[src/rtl/ctrl_trace_pkg.sv]
// Shared types and constants for the control-word trace buffer.
// Entries are packed {timestamp, stat, ctrl} with ctrl in the low bits.
package ctrl_trace_pkg;

  localparam int unsigned DefCwWidth    = 24;
  localparam int unsigned DefStWidth    = 2;
  localparam int unsigned DefDepth      = 16;
  localparam int unsigned DefTsWidth    = 16;
  localparam bit          DefStopOnFull = 1'b0;

  typedef enum logic [1:0] {
    StIdle   = 2'd0,
    StRun    = 2'd1,
    StFrozen = 2'd2
  } trace_state_e;

  localparam int unsigned CtrlOffset = 0;

  function automatic int unsigned stat_offset(int unsigned cw_width);
    return cw_width;
  endfunction

  function automatic int unsigned ts_offset(int unsigned cw_width, int unsigned st_width);
    return cw_width + st_width;
  endfunction

endpackage

[src/rtl/trace_fifo.sv]
// Single-clock FIFO with a registered read port; clr flushes pointers and count.
// A push while full is accepted only when a pop happens in the same cycle.
module trace_fifo #(
  parameter int unsigned Width = 8,
  parameter int unsigned Depth = 16
) (
  input  logic                       clk,
  input  logic                       rst,
  input  logic                       clr,
  input  logic                       wr_en,
  input  logic [Width-1:0]           wr_data,
  input  logic                       rd_en,
  output logic                       rd_valid,
  output logic [Width-1:0]           rd_data,
  output logic [$clog2(Depth):0]     count,
  output logic                       empty,
  output logic                       full
);

  localparam int unsigned PtrW = $clog2(Depth);
  localparam int unsigned CntW = PtrW + 1;

  logic [Width-1:0] mem_q [Depth];
  logic [PtrW-1:0]  wr_ptr_q, wr_ptr_d;
  logic [PtrW-1:0]  rd_ptr_q, rd_ptr_d;
  logic [CntW-1:0]  count_q, count_d;
  logic             rd_valid_q, rd_valid_d;
  logic [Width-1:0] rd_data_q, rd_data_d;
  logic             push, pop;

  assign empty = (count_q == '0);
  assign full  = (count_q == CntW'(Depth));
  assign pop   = rd_en && !empty && !clr;
  assign push  = wr_en && !clr && (!full || pop);

  always_comb begin
    wr_ptr_d   = wr_ptr_q;
    rd_ptr_d   = rd_ptr_q;
    count_d    = count_q;
    rd_valid_d = 1'b0;
    rd_data_d  = rd_data_q;
    if (clr) begin
      wr_ptr_d = '0;
      rd_ptr_d = '0;
      count_d  = '0;
    end else begin
      if (push) wr_ptr_d = wr_ptr_q + PtrW'(1);
      if (pop) begin
        rd_ptr_d  = rd_ptr_q + PtrW'(1);
        rd_data_d = mem_q[rd_ptr_q];
      end
      rd_valid_d = pop;
      count_d    = count_q + CntW'(push) - CntW'(pop);
    end
  end

  always_ff @(posedge clk) begin
    if (rst) begin
      wr_ptr_q   <= '0;
      rd_ptr_q   <= '0;
      count_q    <= '0;
      rd_valid_q <= 1'b0;
      rd_data_q  <= '0;
    end else begin
      wr_ptr_q   <= wr_ptr_d;
      rd_ptr_q   <= rd_ptr_d;
      count_q    <= count_d;
      rd_valid_q <= rd_valid_d;
      rd_data_q  <= rd_data_d;
    end
  end

  // Storage is never reset; only the pointers define what is valid.
  always_ff @(posedge clk) begin
    if (push && !rst) mem_q[wr_ptr_q] <= wr_data;
  end

  assign count    = count_q;
  assign rd_valid = rd_valid_q;
  assign rd_data  = rd_data_q;

endmodule

[src/rtl/ctrl_trace_buffer.sv]
// Registers the control word and status strobes and logs timestamped snapshots
// into a FIFO, either every enabled cycle or on masked control-word changes.
module ctrl_trace_buffer
  import ctrl_trace_pkg::*;
#(
  parameter int unsigned CW_WIDTH     = DefCwWidth,
  parameter int unsigned ST_WIDTH     = DefStWidth,
  parameter int unsigned DEPTH        = DefDepth,
  parameter int unsigned TS_WIDTH     = DefTsWidth,
  parameter bit          STOP_ON_FULL = DefStopOnFull
) (
  input  logic                                   clk,
  input  logic                                   rst,
  input  logic                                   en,
  input  logic                                   mode,
  input  logic [CW_WIDTH-1:0]                    trig_mask,
  input  logic                                   clear,
  input  logic [CW_WIDTH-1:0]                    ctrl_in,
  input  logic [ST_WIDTH-1:0]                    stat_in,
  output logic [CW_WIDTH-1:0]                    ctrl_q,
  output logic [ST_WIDTH-1:0]                    stat_q,
  input  logic                                   rd_en,
  output logic                                   rd_valid,
  output logic [TS_WIDTH+ST_WIDTH+CW_WIDTH-1:0]  rd_data,
  output logic [$clog2(DEPTH):0]                 count,
  output logic                                   empty,
  output logic                                   full,
  output logic                                   overflow,
  output logic                                   frozen
);

  localparam int unsigned EntryW  = TS_WIDTH + ST_WIDTH + CW_WIDTH;
  localparam int unsigned StatLsb = stat_offset(CW_WIDTH);
  localparam int unsigned TsLsb   = ts_offset(CW_WIDTH, ST_WIDTH);

  logic [CW_WIDTH-1:0] ctrl_d;
  logic [ST_WIDTH-1:0] stat_d;
  logic [TS_WIDTH-1:0] ts_q, ts_d;
  trace_state_e        state_q, state_d;
  logic                overflow_q, overflow_d;
  logic                trig, capture, drop;
  logic [EntryW-1:0]   entry;

  // Change detection compares against last cycle's registered word.
  assign trig    = en && (!mode || |((ctrl_in ^ ctrl_q) & trig_mask));
  assign capture = (state_q == StRun) && trig && !clear;
  // A same-cycle pop frees a slot, so a full FIFO only drops without rd_en.
  assign drop    = capture && full && !rd_en;

  always_comb begin
    entry = '0;
    entry[CtrlOffset +: CW_WIDTH] = ctrl_in;
    entry[StatLsb +: ST_WIDTH]    = stat_in;
    entry[TsLsb +: TS_WIDTH]      = ts_q;
  end

  always_comb begin
    ctrl_d     = ctrl_in;
    stat_d     = stat_in;
    ts_d       = clear ? '0 : ts_q + TS_WIDTH'(1);
    overflow_d = clear ? 1'b0 : (overflow_q || drop);
    state_d    = state_q;
    if (clear) begin
      state_d = StIdle;
    end else begin
      unique case (state_q)
        StIdle:   if (en) state_d = StRun;
        StRun: begin
          if (drop && STOP_ON_FULL) state_d = StFrozen;
          else if (!en)             state_d = StIdle;
        end
        StFrozen: state_d = StFrozen;
        default:  state_d = StIdle;
      endcase
    end
  end

  always_ff @(posedge clk) begin
    if (rst) begin
      ctrl_q     <= '0;
      stat_q     <= '0;
      ts_q       <= '0;
      overflow_q <= 1'b0;
      state_q    <= StIdle;
    end else begin
      ctrl_q     <= ctrl_d;
      stat_q     <= stat_d;
      ts_q       <= ts_d;
      overflow_q <= overflow_d;
      state_q    <= state_d;
    end
  end

  trace_fifo #(
    .Width (EntryW),
    .Depth (DEPTH)
  ) u_fifo (
    .clk      (clk),
    .rst      (rst),
    .clr      (clear),
    .wr_en    (capture),
    .wr_data  (entry),
    .rd_en    (rd_en),
    .rd_valid (rd_valid),
    .rd_data  (rd_data),
    .count    (count),
    .empty    (empty),
    .full     (full)
  );

  assign overflow = overflow_q;
  assign frozen   = (state_q == StFrozen);

endmodule

[config.mk]
export PLATFORM = ihp-sg13g2
export DESIGN_NAME = ctrl_trace_buffer
export DESIGN_NICKNAME = d
export VERILOG_FILES = /design/src/rtl/ctrl_trace_pkg.sv /design/src/rtl/trace_fifo.sv /design/src/rtl/ctrl_trace_buffer.sv
export SDC_FILE = /design/constraint.sdc
export NUM_CORES = 1
export LEC_CHECK = 0
export BUFFER_PORTS_ARGS = -buffer_cell sg13g2_buf_4
export CORE_MARGIN = 25
export CORE_UTILIZATION = 55
export DETAILED_ROUTE_END_ITERATION = 8
export PLACE_DENSITY = 0.84
export SLEW_MARGIN = 40
export SYNTH_ARGS = -nofsm -noshare
export SYNTH_HDL_FRONTEND = slang
export SYNTH_SLANG_ARGS = --single-unit
[constraint.sdc]
create_clock -name clk -period 1.6 [get_ports clk]
set_clock_uncertainty 0.1 [all_clocks]
set_input_delay 0.08 -clock clk [delete_from_list [all_inputs] [get_ports clk]]
set_output_delay 0.08 -clock clk [all_outputs]
set_load 0.02 [all_outputs]
[ihp-sg13g2_excerpts/config.mk]
# Some lines of ihp-sg13g2/config.mk
# A value set with ?= is a default, which the design's own settings replace.
export DONT_USE_CELLS += \
sg13g2_lgcp_1 \
sg13g2_sighold \
sg13g2_slgcp_1 \
sg13g2_dfrbp_2
export CORE_MARGIN ?= 17.5
export PLACE_DENSITY ?= 0.65
export MIN_ROUTING_LAYER    ?= Metal2
export MAX_ROUTING_LAYER    ?= Metal5
[ihp-sg13g2_excerpts/tech.lef]
# Some lines of ihp-sg13g2/lef/sg13g2_tech.lef
LAYER Metal1
  TYPE ROUTING ;
  DIRECTION HORIZONTAL ;
  PITCH 0.42 ;
  WIDTH 0.16 ;
END Metal1
LAYER Metal2
  TYPE ROUTING ;
  DIRECTION VERTICAL ;
  PITCH 0.48 ;
  WIDTH 0.20 ;
END Metal2
LAYER Metal3
  TYPE ROUTING ;
  DIRECTION HORIZONTAL ;
  PITCH 0.42 ;
  WIDTH 0.20 ;
END Metal3
LAYER Metal4
  TYPE ROUTING ;
  DIRECTION VERTICAL ;
  PITCH 0.48 ;
  WIDTH 0.20 ;
END Metal4
LAYER Metal5
  TYPE ROUTING ;
  DIRECTION HORIZONTAL ;
  PITCH 0.42 ;
  WIDTH 0.20 ;
END Metal5
# Some lines of ihp-sg13g2/lef/sg13g2_stdcell.lef
SITE CoreSite
  CLASS CORE ;
  SIZE 0.48 BY 3.78 ;
END CoreSite
[ihp-sg13g2_excerpts/setRC.tcl]
# Some lines of ihp-sg13g2/setRC.tcl
# kohm/um and pF/um, for estimates until the routed wires are extracted.
set_layer_rc -layer Metal2 -resistance 2.53519E-03 -capacitance 1.69121E-04
set_layer_rc -layer Metal3 -resistance 1.54329E-03 -capacitance 1.82832E-04
set_layer_rc -layer Metal4 -resistance 6.31424E-04 -capacitance 1.66454E-04
set_layer_rc -layer Metal5 -resistance 6.84051E-04 -capacitance 8.57431E-05
set_wire_rc -signal -resistance 2.07259E-03 -capacitance 1.73072E-04
set_wire_rc -clock -resistance 2.48603E-03 -capacitance 1.44812E-04
[ihp-sg13g2_excerpts/cells.lib]
/* Excerpt of the cell library that the flow read, with its values unchanged. Cells: for some kinds
   of gate, the type with the most instances after synthesis of run 1. It also covers part of the
   worst setup path after layout of run 1. Delay tables are given for some arcs of that path, cut to
   the rows and columns near its slews and loads. Where several tables fit an arc's edges, the
   slowest sets its delay; tables that set no delay on this path are left out. Everything else is
   left out. */
/* ihp-sg13g2/lib/sg13g2_stdcell_typ_1p20V_25C.lib */
library (sg13g2_stdcell_typ_1p20V_25C) {
  delay_model : table_lookup;
  capacitive_load_unit (1,pf);
  leakage_power_unit : "1pW";
  time_unit : "1ns";
  voltage_unit : "1V";
  nom_temperature : 25;
  nom_voltage : 1.2;
  operating_conditions (sg13g2_stdcell_typ_1p20V_25C) {
    process : 1;
    temperature : 25;
    voltage : 1.2;
  }
  lu_table_template (TIMING_DELAY_7x7ds1) {
    variable_1 : input_net_transition;
    variable_2 : total_output_net_capacitance;
  }
  cell (sg13g2_a22oi_1) {
    area : 10.8486;
    pin (Y) {
      direction : "output";
      function : "!((A1*A2)+(B1*B2))";
      max_capacitance : 0.3;
      timing () {
        related_pin : "A1";
        timing_sense : negative_unate;
        timing_type : combinational;
        when : "(A2 * B1)";
        cell_rise (TIMING_DELAY_7x7ds1) {
          index_1 ("0.0966, 0.174");
          index_2 ("0.001, 0.0234");
          values ( \
            "0.082028, 0.218856", \
            "0.0986505, 0.246579" \
          );
        }
      }
    }
    pin (A1) {
      direction : "input";
      capacitance : 0.00310361;
    }
    pin (A2) {
      direction : "input";
      capacitance : 0.00309569;
    }
    pin (B1) {
      direction : "input";
      capacitance : 0.00303787;
    }
    pin (B2) {
      direction : "input";
      capacitance : 0.00301539;
    }
  }
  cell (sg13g2_buf_1) {
    area : 7.2576;
    cell_leakage_power : 110.317;
    pin (X) {
      direction : "output";
      function : "A";
      max_capacitance : 0.3;
    }
    pin (A) {
      direction : "input";
      capacitance : 0.00226339;
    }
  }
  cell (sg13g2_buf_16) {
    area : 45.36;
    pin (X) {
      direction : "output";
      function : "A";
      max_capacitance : 4.8;
      timing () {
        related_pin : "A";
        timing_sense : positive_unate;
        timing_type : combinational;
        cell_rise (TIMING_DELAY_7x7ds1) {
          index_1 ("0.0186, 0.0966, 0.174");
          index_2 ("0.001, 0.3744");
          values ( \
            "0.0559696, 0.129942", \
            "0.09361, 0.168776", \
            "0.118026, 0.195208" \
          );
        }
      }
    }
    pin (A) {
      direction : "input";
      capacitance : 0.0170499;
    }
  }
  cell (sg13g2_dfrbpq_1) {
    area : 48.9888;
    cell_leakage_power : 510.516;
    pin (Q) {
      direction : "output";
      function : "IQ";
      max_capacitance : 0.3;
    }
    pin (CLK) {
      direction : "input";
      capacitance : 0.00276968;
    }
    pin (D) {
      direction : "input";
      capacitance : 0.00141962;
    }
    pin (RESET_B) {
      direction : "input";
      capacitance : 0.00508666;
    }
    ff (IQ,IQN) {
      clear : "RESET_B'";
      clocked_on : "CLK";
      next_state : "D";
    }
  }
  cell (sg13g2_mux2_1) {
    area : 18.144;
    cell_leakage_power : 246.339;
    pin (X) {
      direction : "output";
      function : "(!S*A0)+(S*A1)";
      max_capacitance : 0.3;
    }
    pin (A0) {
      direction : "input";
      capacitance : 0.00278055;
    }
    pin (A1) {
      direction : "input";
      capacitance : 0.00288461;
    }
    pin (S) {
      direction : "input";
      capacitance : 0.00505031;
    }
  }
  cell (sg13g2_nor2_2) {
    area : 10.8864;
    pin (Y) {
      direction : "output";
      function : "!(A+B)";
      max_capacitance : 0.3;
      timing () {
        related_pin : "B";
        timing_sense : negative_unate;
        timing_type : combinational;
        cell_fall (TIMING_DELAY_7x7ds1) {
          index_1 ("0.0186, 0.0966, 0.174");
          index_2 ("0.001, 0.0234, 0.039");
          values ( \
            "0.0197571, 0.0476104, 0.0650549", \
            "0.0386333, 0.0870498, 0.10944", \
            "0.0485818, 0.112864, 0.141504" \
          );
        }
      }
    }
    pin (A) {
      direction : "input";
      capacitance : 0.00580332;
    }
    pin (B) {
      direction : "input";
      capacitance : 0.00560432;
    }
  }
  cell (sg13g2_xor2_1) {
    area : 14.5152;
    pin (X) {
      direction : "output";
      function : "(A^B)";
      max_capacitance : 0.3;
      timing () {
        related_pin : "A";
        timing_sense : positive_unate;
        timing_type : combinational;
        when : "!B";
        cell_fall (TIMING_DELAY_7x7ds1) {
          index_1 ("0.0186, 0.0966");
          index_2 ("0.001, 0.0234");
          values ( \
            "0.0876569, 0.14919", \
            "0.116582, 0.179129" \
          );
        }
      }
    }
    pin (A) {
      direction : "input";
      capacitance : 0.00574527;
    }
    pin (B) {
      direction : "input";
      capacitance : 0.00513561;
    }
  }
}
Cells and area after synthesis of run 1, for the excerpt's cell types
{"lib_cell": "dfrbpq_1", "count": 773, "area_um2": 37868.3}
{"lib_cell": "mux2_1", "count": 676, "area_um2": 12265.3}
{"lib_cell": "buf_1", "count": 117, "area_um2": 849.1}
{"lib_cell": "xor2_1", "count": 35, "area_um2": 508.0}
{"lib_cell": "a22oi_1", "count": 11, "area_um2": 119.3}
{"lib_cell": "buf_16", "count": 10, "area_um2": 453.6}
{"lib_cell": "nor2_2", "count": 3, "area_um2": 32.7}
{"lib_cell": "other types (28)", "count": 631, "area_um2": 13032.8}
{"lib_cell": "all cells", "count": 2256, "area_um2": 65129.3}

Slew, load and delay along the final worst setup path of run 1
Loads are pin plus wire capacitance. Wire resistance can move a delay away from a plain table lookup.
{"block": "layout_launch", "path_type": "flip-flop to flip-flop", "launch_clock_arrival_ns": 0.3620}
{"lib_cell": "dfrbpq_2", "pins": "CLK->Q", "edge_in_out": "rise->fall", "input_wire_delay_ns": 0.0000, "in_slew_ns": 0.0245, "output_load_pF": 0.0100, "arc_delay_ns": 0.1818}
{"lib_cell": "xor2_1", "pins": "A->X", "edge_in_out": "fall->fall", "input_wire_delay_ns": 0.0001, "in_slew_ns": 0.0290, "output_load_pF": 0.0141, "arc_delay_ns": 0.1274}
{"lib_cell": "a22oi_1", "pins": "A1->Y", "edge_in_out": "fall->rise", "input_wire_delay_ns": 0.0003, "in_slew_ns": 0.0982, "output_load_pF": 0.0188, "arc_delay_ns": 0.1912}
{"lib_cell": "buf_4", "pins": "A->X", "edge_in_out": "rise->rise", "input_wire_delay_ns": 0.0004, "in_slew_ns": 0.1904, "output_load_pF": 0.0331, "arc_delay_ns": 0.1738}
{"lib_cell": "nand4_1", "pins": "A->Y", "edge_in_out": "rise->fall", "input_wire_delay_ns": 0.0018, "in_slew_ns": 0.0545, "output_load_pF": 0.0146, "arc_delay_ns": 0.1800}
{"lib_cell": "buf_4", "pins": "A->X", "edge_in_out": "fall->fall", "input_wire_delay_ns": 0.0004, "in_slew_ns": 0.1917, "output_load_pF": 0.0113, "arc_delay_ns": 0.1360}
{"lib_cell": "nor4_2", "pins": "A->Y", "edge_in_out": "fall->rise", "input_wire_delay_ns": 0.0002, "in_slew_ns": 0.0308, "output_load_pF": 0.0306, "arc_delay_ns": 0.2927}
{"lib_cell": "buf_2", "pins": "A->X", "edge_in_out": "rise->rise", "input_wire_delay_ns": 0.0013, "in_slew_ns": 0.3196, "output_load_pF": 0.0239, "arc_delay_ns": 0.1887}
{"lib_cell": "nor2_2", "pins": "B->Y", "edge_in_out": "rise->fall", "input_wire_delay_ns": 0.0004, "in_slew_ns": 0.0666, "output_load_pF": 0.0260, "arc_delay_ns": 0.0751}
{"lib_cell": "buf_2", "pins": "A->X", "edge_in_out": "fall->fall", "input_wire_delay_ns": 0.0003, "in_slew_ns": 0.0850, "output_load_pF": 0.0133, "arc_delay_ns": 0.1086}
{"lib_cell": "buf_1", "pins": "A->X", "edge_in_out": "fall->fall", "input_wire_delay_ns": 0.0002, "in_slew_ns": 0.0342, "output_load_pF": 0.0075, "arc_delay_ns": 0.0752}
{"lib_cell": "nand4_1", "pins": "A->Y", "edge_in_out": "fall->rise", "input_wire_delay_ns": 0.0001, "in_slew_ns": 0.0325, "output_load_pF": 0.0060, "arc_delay_ns": 0.0466}
{"lib_cell": "buf_4", "pins": "A->X", "edge_in_out": "rise->rise", "input_wire_delay_ns": 0.0001, "in_slew_ns": 0.0717, "output_load_pF": 0.0441, "arc_delay_ns": 0.1344}
{"lib_cell": "buf_16", "pins": "A->X", "edge_in_out": "rise->rise", "input_wire_delay_ns": 0.0006, "in_slew_ns": 0.0598, "output_load_pF": 0.1509, "arc_delay_ns": 0.1024}
{"lib_cell": "buf_8", "pins": "A->X", "edge_in_out": "rise->rise", "input_wire_delay_ns": 0.0078, "in_slew_ns": 0.0534, "output_load_pF": 0.0228, "arc_delay_ns": 0.0812}
{"lib_cell": "buf_16", "pins": "A->X", "edge_in_out": "rise->rise", "input_wire_delay_ns": 0.0005, "in_slew_ns": 0.0259, "output_load_pF": 0.0393, "arc_delay_ns": 0.0670}
{"lib_cell": "mux2_1", "pins": "S->X", "edge_in_out": "rise->fall", "input_wire_delay_ns": 0.0003, "in_slew_ns": 0.0236, "output_load_pF": 0.0060, "arc_delay_ns": 0.1555}
{"block": "layout_capture", "arrival_ns": 2.6946, "required_ns": 1.7331, "path_slack_ns": -0.9615}

==> qor.csv, run 1 <==
stage,metric,value,unit
global_routing,overall global routing resource usage,0.127,
flow_run,MaxCap Viol Count,0,
routing,Vias,25327,
cells_and_area,number of diodes,0,
setup_path,Worst Setup End Kind,register,
placed_design,Placer Congestion,0.510,
yosys,Synth Instances,2256,
clock_tree,Worst-Skew Late Latency,0.37,ns
sta,Fin Setup TNS,-542.42,ns
global_routing,first-pass GRT wire length,222000,microns
clock_tree,Num CTS Buffers,114,
yosys,post-synth cell types,35,
sta,fin crit period,2.56,ns
floorplanning,DIE HEIGHT,394,microns
cells_and_area,final cell count without fillers,3590,
cells_and_area,final net count,3632,
sta,Peak Freq,390,MHz
pwr,Leak,2870,nW
placed_design,Cells after DPL,3353,
setup_path,Worst Setup EP,u_fifo.mem_q[4][13],
floorplanning,Die ar.,155000,sq um
floorplanning,num rows,90,
setup_path,reg2reg end,u_fifo.mem_q[4][13],
routing,Pre-Repair DR Iteration Count,5,
clock_tree,Clock Pin Slew Worst Setup and Hold Paths,0.03,ns
setup_path,critical path arrival,2.69,ns
setup_path,kind of critical path,register to register,
yosys,post-synthesis sequential area ratio,0.581,
floorplanning,Initial Util,0.557,
sta,setup ws final,-0.962,ns
sta,Max-Slew Margin vs Limit,0.824,
pwr,pwr/cell area,533,nW/um^2
cells_and_area,area growth from synthesis to layout,31.9,%
placed_design,hpwl dp,94300,microns
setup_path,WP data required,1.73,ns
hold_path,Hold Path Class,input pin to register,
setup_path,largest fanout on the critical path,7,
placed_design,Place WS,-0.947,ns
cells_and_area,register area,37900,sq um
yosys,Mapped Area,65100,sq um
run_status,status,"complete, but fails checks",
setup_path,cells on worst reg2reg path,16,
floorplanning,Die X,394,microns
global_routing,largest net degree at the start of global routing,17,
sta,Slew Limit Fails,0,
cells_and_area,Final Util,0.735,
global_routing,GRT Residual Overflow,0,
sta,period utilization,1.60,
cells_and_area,share of layout cells above drive strength 1,0.164,
clock_tree,Root Driver,buf_16,
yosys,Syn Area/Cell,28.9,sq um
routing,Initial DRC Count,2435,
setup_path,FF-to-FF Start,ctrl_q[19],
global_routing,initial antenna violation count,0,
clock_tree,Max Buffers Root-to-Sink,3,
routing,Avg WL per Cell,47.5,microns
cells_and_area,multi-input logic area,23500,sq um
clock_tree,CTS tree,done,
sta,# setup viols final,684,
floorplanning,io pins,134,
yosys,Synth Register Bits,773,
pwr,total power,45.8,mW
global_routing,vias in the first global route,24918,
pwr,Peak VDD IR,0.0173,V
cells_and_area,fillers,3774,
setup_path,worst reg-to-reg setup slack,-0.96,ns
floorplanning,Tapcells,0,
routing,DR DRC count,0,
placed_design,Port Buffer Count,133,
run_status,failing checks,"max-fanout violations, negative setup slack",
routing,vias per cell,7.05,
clock_tree,CTS sink cnt,773,
sta,RSZ-0062 raised after global routing,yes,
routing,Final ANT Viol Nets,0,
setup_path,Worst Setup SP,ctrl_q[19],
routing,Total Wirelength,170000,microns
sta,worst-margin pin slew,0.441,ns
sta,max-fanout violation count,1,
clock_tree,H-tree levels,4,
floorplanning,core area,117000,sq um
setup_path,CP Launch Type,register,
sta,Fin. Hold Viols,0,
yosys,Yosys Warn Count,1,
==> metal layers <==
layer   GRT usage  part of all wire  up-vias  wire [microns]
Metal5   0.000439            0.0016        -             266
Metal4     0.0119             0.087       31           14800
Metal3      0.175              0.37     1468           63400
Metal2      0.340              0.54    12862           92000
Metal1          -                 -    10966               -
==> kinds of logic (layout without fill, tap and decap cells) <==
family                 count (synthesis)  count (layout)  synth area share
AO/OA/AOI/OAI                         63              63           0.00908
XOR/XNOR                              49              49            0.0109
buffers and inverters                263             825            0.0578
flip-flops                           773             773             0.581
multiplexers                         886             886             0.311
other                                  1             773          0.000111
AND/OR/NAND/NOR                      221             221            0.0294
==> cells in the mapped netlist <==
library cell  count  area (sq um)
dfrbpq_1        773         37900
mux2_1          676         12300
mux4_1          210          8000
buf_1           117           849
nand2_1          94           682
buf_8            75          1770
a21oi_1          47           426
xor2_1           35           508
nor2_1           34           247
buf_4            30           435
nor2b_1          30           272
buf_2            25           227
xnor2_1          14           203
nand4_1          12           131
a22oi_1          11           119
buf_16           10           454
and2_1            8          72.6
and3_2            8           102
nand3_1           7          63.5
inv_1             6          32.7
and4_1            5          72.6
o21ai_1           5          45.4
nand2b_1          3          27.2
nor2_2            3          32.7
nor3_1            3          27.2
or2_1             3          27.2
and3_1            2          25.4
nor4_2            2          43.5
or3_1             2          25.4
nand3b_1          1          12.7
nor2b_2           1          12.7
nor3_2            1          16.3
nor4_1            1          10.9
or4_1             1          14.5
tiehi             1          7.26
==> sequential cells by signal, indices dropped and copies added, names as in the netlist <==
signal / count
state_q: 2
u_fifo.wr_ptr_q: 4
u_fifo.rd_ptr_q: 4
ctrl_q: 24
u_fifo.mem_q: 672
stat_q: 2
u_fifo.rd_data: 42
u_fifo.count: 5
overflow: 1
ts_q: 16
u_fifo.rd_valid: 1
==> critical path, cell delays in order, from the launching register on <==
cell	delay, ns
dfrbpq_2	0.18
xor2_1	0.13
a22oi_1	0.19
buf_4	0.17
nand4_1	0.18
buf_4	0.14
nor4_2	0.29
buf_2	0.19
nor2_2	0.08
buf_2	0.11
buf_1	0.08
nand4_1	0.05
buf_4	0.13
buf_16	0.10
buf_8	0.08
buf_16	0.07
mux2_1	0.16
==> stage by stage <==
step                hold slack [ns]  cell area, sq um
detailed placement            0.163             74900
global route                  0.155             85900
CTS                           0.133             84500
floorplan                     0.125             71500
finish                        0.183             85900
global placement              0.164             74900
==> what timing repair did <==
item                                   4_1_cts  5_1_grt
setup endpoints to repair                  685      687
resized for setup                          221      100
setup buffers                               45       46
hold buffers                                31        0
endpoints found under the hold margin      108        0
pin swaps                                    7       10
==> layout make-up <==
class | count | share of cell area
Multi-Input combinational cell | 1219 | 0.274
Clock buffer | 130 | 0.0684
Timing Repair Buffer | 689 | 0.151
Tie cell | 773 | 0.0653
Inverter | 6 | 0.000380
Sequential cell | 773 | 0.441
==> layout by cell type, fill, tap and decap left out, types with 2 or more instances in the layout <==
master,instances
nand4_1,12
buf_8,91
mux4_1,210
buf_4,155
nor3_2,3
and4_2,4
nor4_2,3
o21ai_1,5
nand2b_1,3
and3_2,9
or3_1,2
tiehi,773
nor2b_1,30
buf_2,45
a21oi_2,2
inv_1,6
xor2_1,35
or2_1,3
nand3_1,7
dfrbpq_2,6
nand2_1,92
xnor2_1,14
nand2_2,2
and2_1,7
a22oi_1,11
dlygate4sd3_1,31
nor2_1,32
nor2_2,5
dfrbpq_1,767
mux2_1,675
buf_16,261
a21oi_1,45
buf_1,236
==> power by group <==
part	internal, mW	switching, mW	total [mW]
logic	0.549	0.781	1.33
clock network	11.7	6.27	18.0
registers	26.4	0.0884	26.5
total	38.7	7.14	45.8
==> how the worst min path moves through the flow <==
stage | from | to | slack (ns) | cells after the start
finish | stat_in[1] | stat_q[1] | 0.18 | 3
global route | stat_in[0] | stat_q[0] | 0.15 | 3
CTS | stat_in[1] | stat_q[1] | 0.13 | 3
detailed placement | stat_in[1] | stat_q[1] | 0.16 | 2
global placement | stat_in[1] | stat_q[1] | 0.16 | 2
floorplan | rd_en | overflow | 0.12 | 3
Power figures use the tool's default switching activity.
==> run 2, diff against run 1 <==
--- a/config.mk
+++ b/config.mk
@@ -7,9 +7,9 @@
 export LEC_CHECK = 0
 export BUFFER_PORTS_ARGS = -buffer_cell sg13g2_buf_4
 export CORE_MARGIN = 25
-export CORE_UTILIZATION = 55
+export CORE_UTILIZATION = 61
 export DETAILED_ROUTE_END_ITERATION = 8
-export PLACE_DENSITY = 0.84
+export PLACE_DENSITY = 0.88
 export SLEW_MARGIN = 40
 export SYNTH_ARGS = -nofsm -noshare
 export SYNTH_HDL_FRONTEND = slang
==> constraint.sdc (replaced) <==
create_clock -name clk -period 2.5 [get_ports clk]
set_clock_uncertainty 0.1 [all_clocks]
set_input_delay 0.125 -clock clk [delete_from_list [all_inputs] [get_ports clk]]
set_output_delay 0.125 -clock clk [all_outputs]
set_load 0.02 [all_outputs]
==> run 2 against run 1 <==
The flow still finishes with violations (max-fanout violations, negative setup slack); register-to-register slack better by 0.86 ns; clock power down 36%; utilization up 4.1 points; via count down 3.8%; non-clock buffer count down 102; flip-flop and latch count unchanged; setup slack better by 0.86 ns; wire length down 8.1%; maximum frequency down 1.5%; total power down 36%; critical path depth down 4; critical path type unchanged; critical endpoint is now u_fifo.mem_q[12][22]; highest routed layer unchanged.
==> qor.csv, run 2 (synthesized netlist as in run 1, its figures left out) <==
stage,metric,value,unit
sta,Max-Slew Margin vs Limit,0.713,
placed_design,Port Buffer Count,133,
setup_path,FF-to-FF Start,ctrl_q[1],
pwr,Leak,2350,nW
sta,setup ws final,-0.100,ns
floorplanning,DIE HEIGHT,377,microns
cells_and_area,area growth from synthesis to layout,26.2,%
global_routing,largest net degree at the start of global routing,17,
placed_design,Placer Congestion,0.555,
routing,vias per cell,6.98,
routing,DR DRC count,0,
setup_path,Crit path top cell by count,buf_1,
clock_tree,Clock Pin Slew Worst Setup and Hold Paths,0.03,ns
routing,Total Wirelength,157000,microns
global_routing,vias in the first global route,23449,
sta,RSZ-0062 raised after global routing,yes,
hold_path,hold depth,2,
setup_path,"slowest stage delay, CP",0.40,ns
cells_and_area,most frequent cells in the layout,"tiehi (773), dfrbpq_1 (772), mux2_1 (676)",
flow_run,MaxCap Viol Count,0,
cells_and_area,max reg flops,672,
clock_tree,H-tree levels,4,
routing,Pre-Repair DR Iteration Count,5,
global_routing,overall global routing resource usage,0.117,
clock_tree,Root Driver,buf_16,
placed_design,Place WS,-0.174,ns
sta,Fin. Hold Viols,0,
sta,Fin Setup TNS,-1.80,ns
floorplanning,core area,106000,sq um
cells_and_area,final net count,3530,
cells_and_area,fillers,3025,
global_routing,initial antenna violation count,1,
setup_path,CP Launch Type,register,
routing,Avg WL per Cell,44.9,microns
routing,Final ANT Viol Nets,0,
setup_path,Worst Setup End Kind,register,
pwr,pwr/cell area,355,nW/um^2
clock_tree,CTS sink cnt,773,
setup_path,WP data required,2.61,ns
routing,Initial DRC Count,2171,
run_status,failing checks,"max-fanout violations, negative setup slack",
routing,Vias,24360,
setup_path,cells on worst reg2reg path,12,
setup_path,largest fanout on the critical path,5,
floorplanning,io pins,134,
run_status,status,"complete, but fails checks",
clock_tree,Num CTS Buffers,114,
setup_path,"Critical Path, Cell by Cell","xor2_1, a22oi_1, o21ai_1, nor4_2, nor2_2, buf_2, buf_1, nand4_1, buf_4, buf_16, buf_1, mux2_1",
floorplanning,Die X,377,microns
cells_and_area,share of layout cells above drive strength 1,0.136,
clock_tree,Max Buffers Root-to-Sink,3,
setup_path,critical path arrival,2.71,ns
floorplanning,Die ar.,142000,sq um
floorplanning,Initial Util,0.615,
setup_path,worst reg-to-reg setup slack,-0.10,ns
cells_and_area,"most common cell after layout, fill and taps aside",tiehi,
setup_path,Worst Setup EP,u_fifo.mem_q[12][22],
floorplanning,Tapcells,0,
sta,worst-margin pin slew,0.721,ns
sta,period utilization,1.04,
clock_tree,CTS tree,done,
global_routing,first-pass GRT wire length,192000,microns
setup_path,reg2reg end,u_fifo.mem_q[12][22],
hold_path,Hold Path Class,register to register,
sta,Slew Limit Fails,0,
global_routing,GRT Residual Overflow,0,
cells_and_area,number of diodes,0,
pwr,Peak VDD IR,0.00466,V
setup_path,kind of critical path,register to register,
cells_and_area,Largest Register,u_fifo.mem_q,
placed_design,hpwl dp,91300,microns
clock_tree,Worst-Skew Late Latency,0.37,ns
sta,Peak Freq,385,MHz
floorplanning,num rows,86,
setup_path,Worst Setup SP,ctrl_q[1],
sta,fin crit period,2.60,ns
sta,# setup viols final,74,
setup_path,slowest CP cell,nor4_2,
sta,max-fanout violation count,1,
-- run 2: critical path: cells and delay by family, from the launching register on --
family,cells,cell delay [ns]
buf+inv,5,0.52
compound gates,2,0.62
simple gates,3,0.59
xor+xnor,1,0.23
flops,1,0.19
mux,1,0.20
-- run 2: per-stage QoR --
step           utilization  std cells  area, sq um  hold slack, ns  total power [mW]
6_report             0.776       3488        82200           0.199              29.2
5_1_grt              0.776       3488        82200          0.0768              29.6
4_1_cts              0.751       3428        79600           0.141              28.8
3_5_place_dp         0.687       3257        72800           0.190              17.7
3_3_place_gp         0.687       3257        72800           0.178              17.7
2_1_floorplan            -       3028        70700           0.170              17.5
-- run 2: timing repair --
action,4_1_cts,5_1_grt
endpoints found under the hold margin,138,0
resized for setup,37,155
pin swaps,6,6
setup buffers,10,65
cloned,0,0
hold buffers,34,0
setup endpoints to repair,322,608
-- run 2: routing by layer --
layer | up-vias | wire length (microns) | track usage
Metal1 | 10758 | - | -
Metal2 | 12312 | 84200 | 0.298
Metal3 | 1276 | 61100 | 0.176
Metal4 | 14 | 11000 | 0.00606
Metal5 | - | 144 | 0
-- run 2: worst min path at each step --
stage	end	startpoint
6_report	overflow	overflow
5_1_grt	ctrl_q[11]	ctrl_in[11]
4_1_cts	ctrl_q[17]	ctrl_in[17]
3_5_place_dp	stat_q[1]	stat_in[1]
3_3_place_gp	overflow	overflow
2_1_floorplan	overflow	rd_en
-- run 2: layout make-up --
cell class / count / area [sq um] / share of cell area
Multi-Input combinational cell: 1219 / 23500 / 0.286
Sequential cell: 773 / 37900 / 0.461
Clock buffer: 130 / 5880 / 0.0715
Tie cell: 773 / 5610 / 0.0682
Timing Repair Buffer: 587 / 9320 / 0.113
Inverter: 6 / 32.7 / 0.000397
-- run 2: where the power goes --
group | internal (mW) | switching [mW] | total, mW
sequential | 16.9 | 0.0537 | 16.9
clock | 7.51 | 3.96 | 11.5
combinational | 0.316 | 0.467 | 0.783
total | 24.7 | 4.48 | 29.2
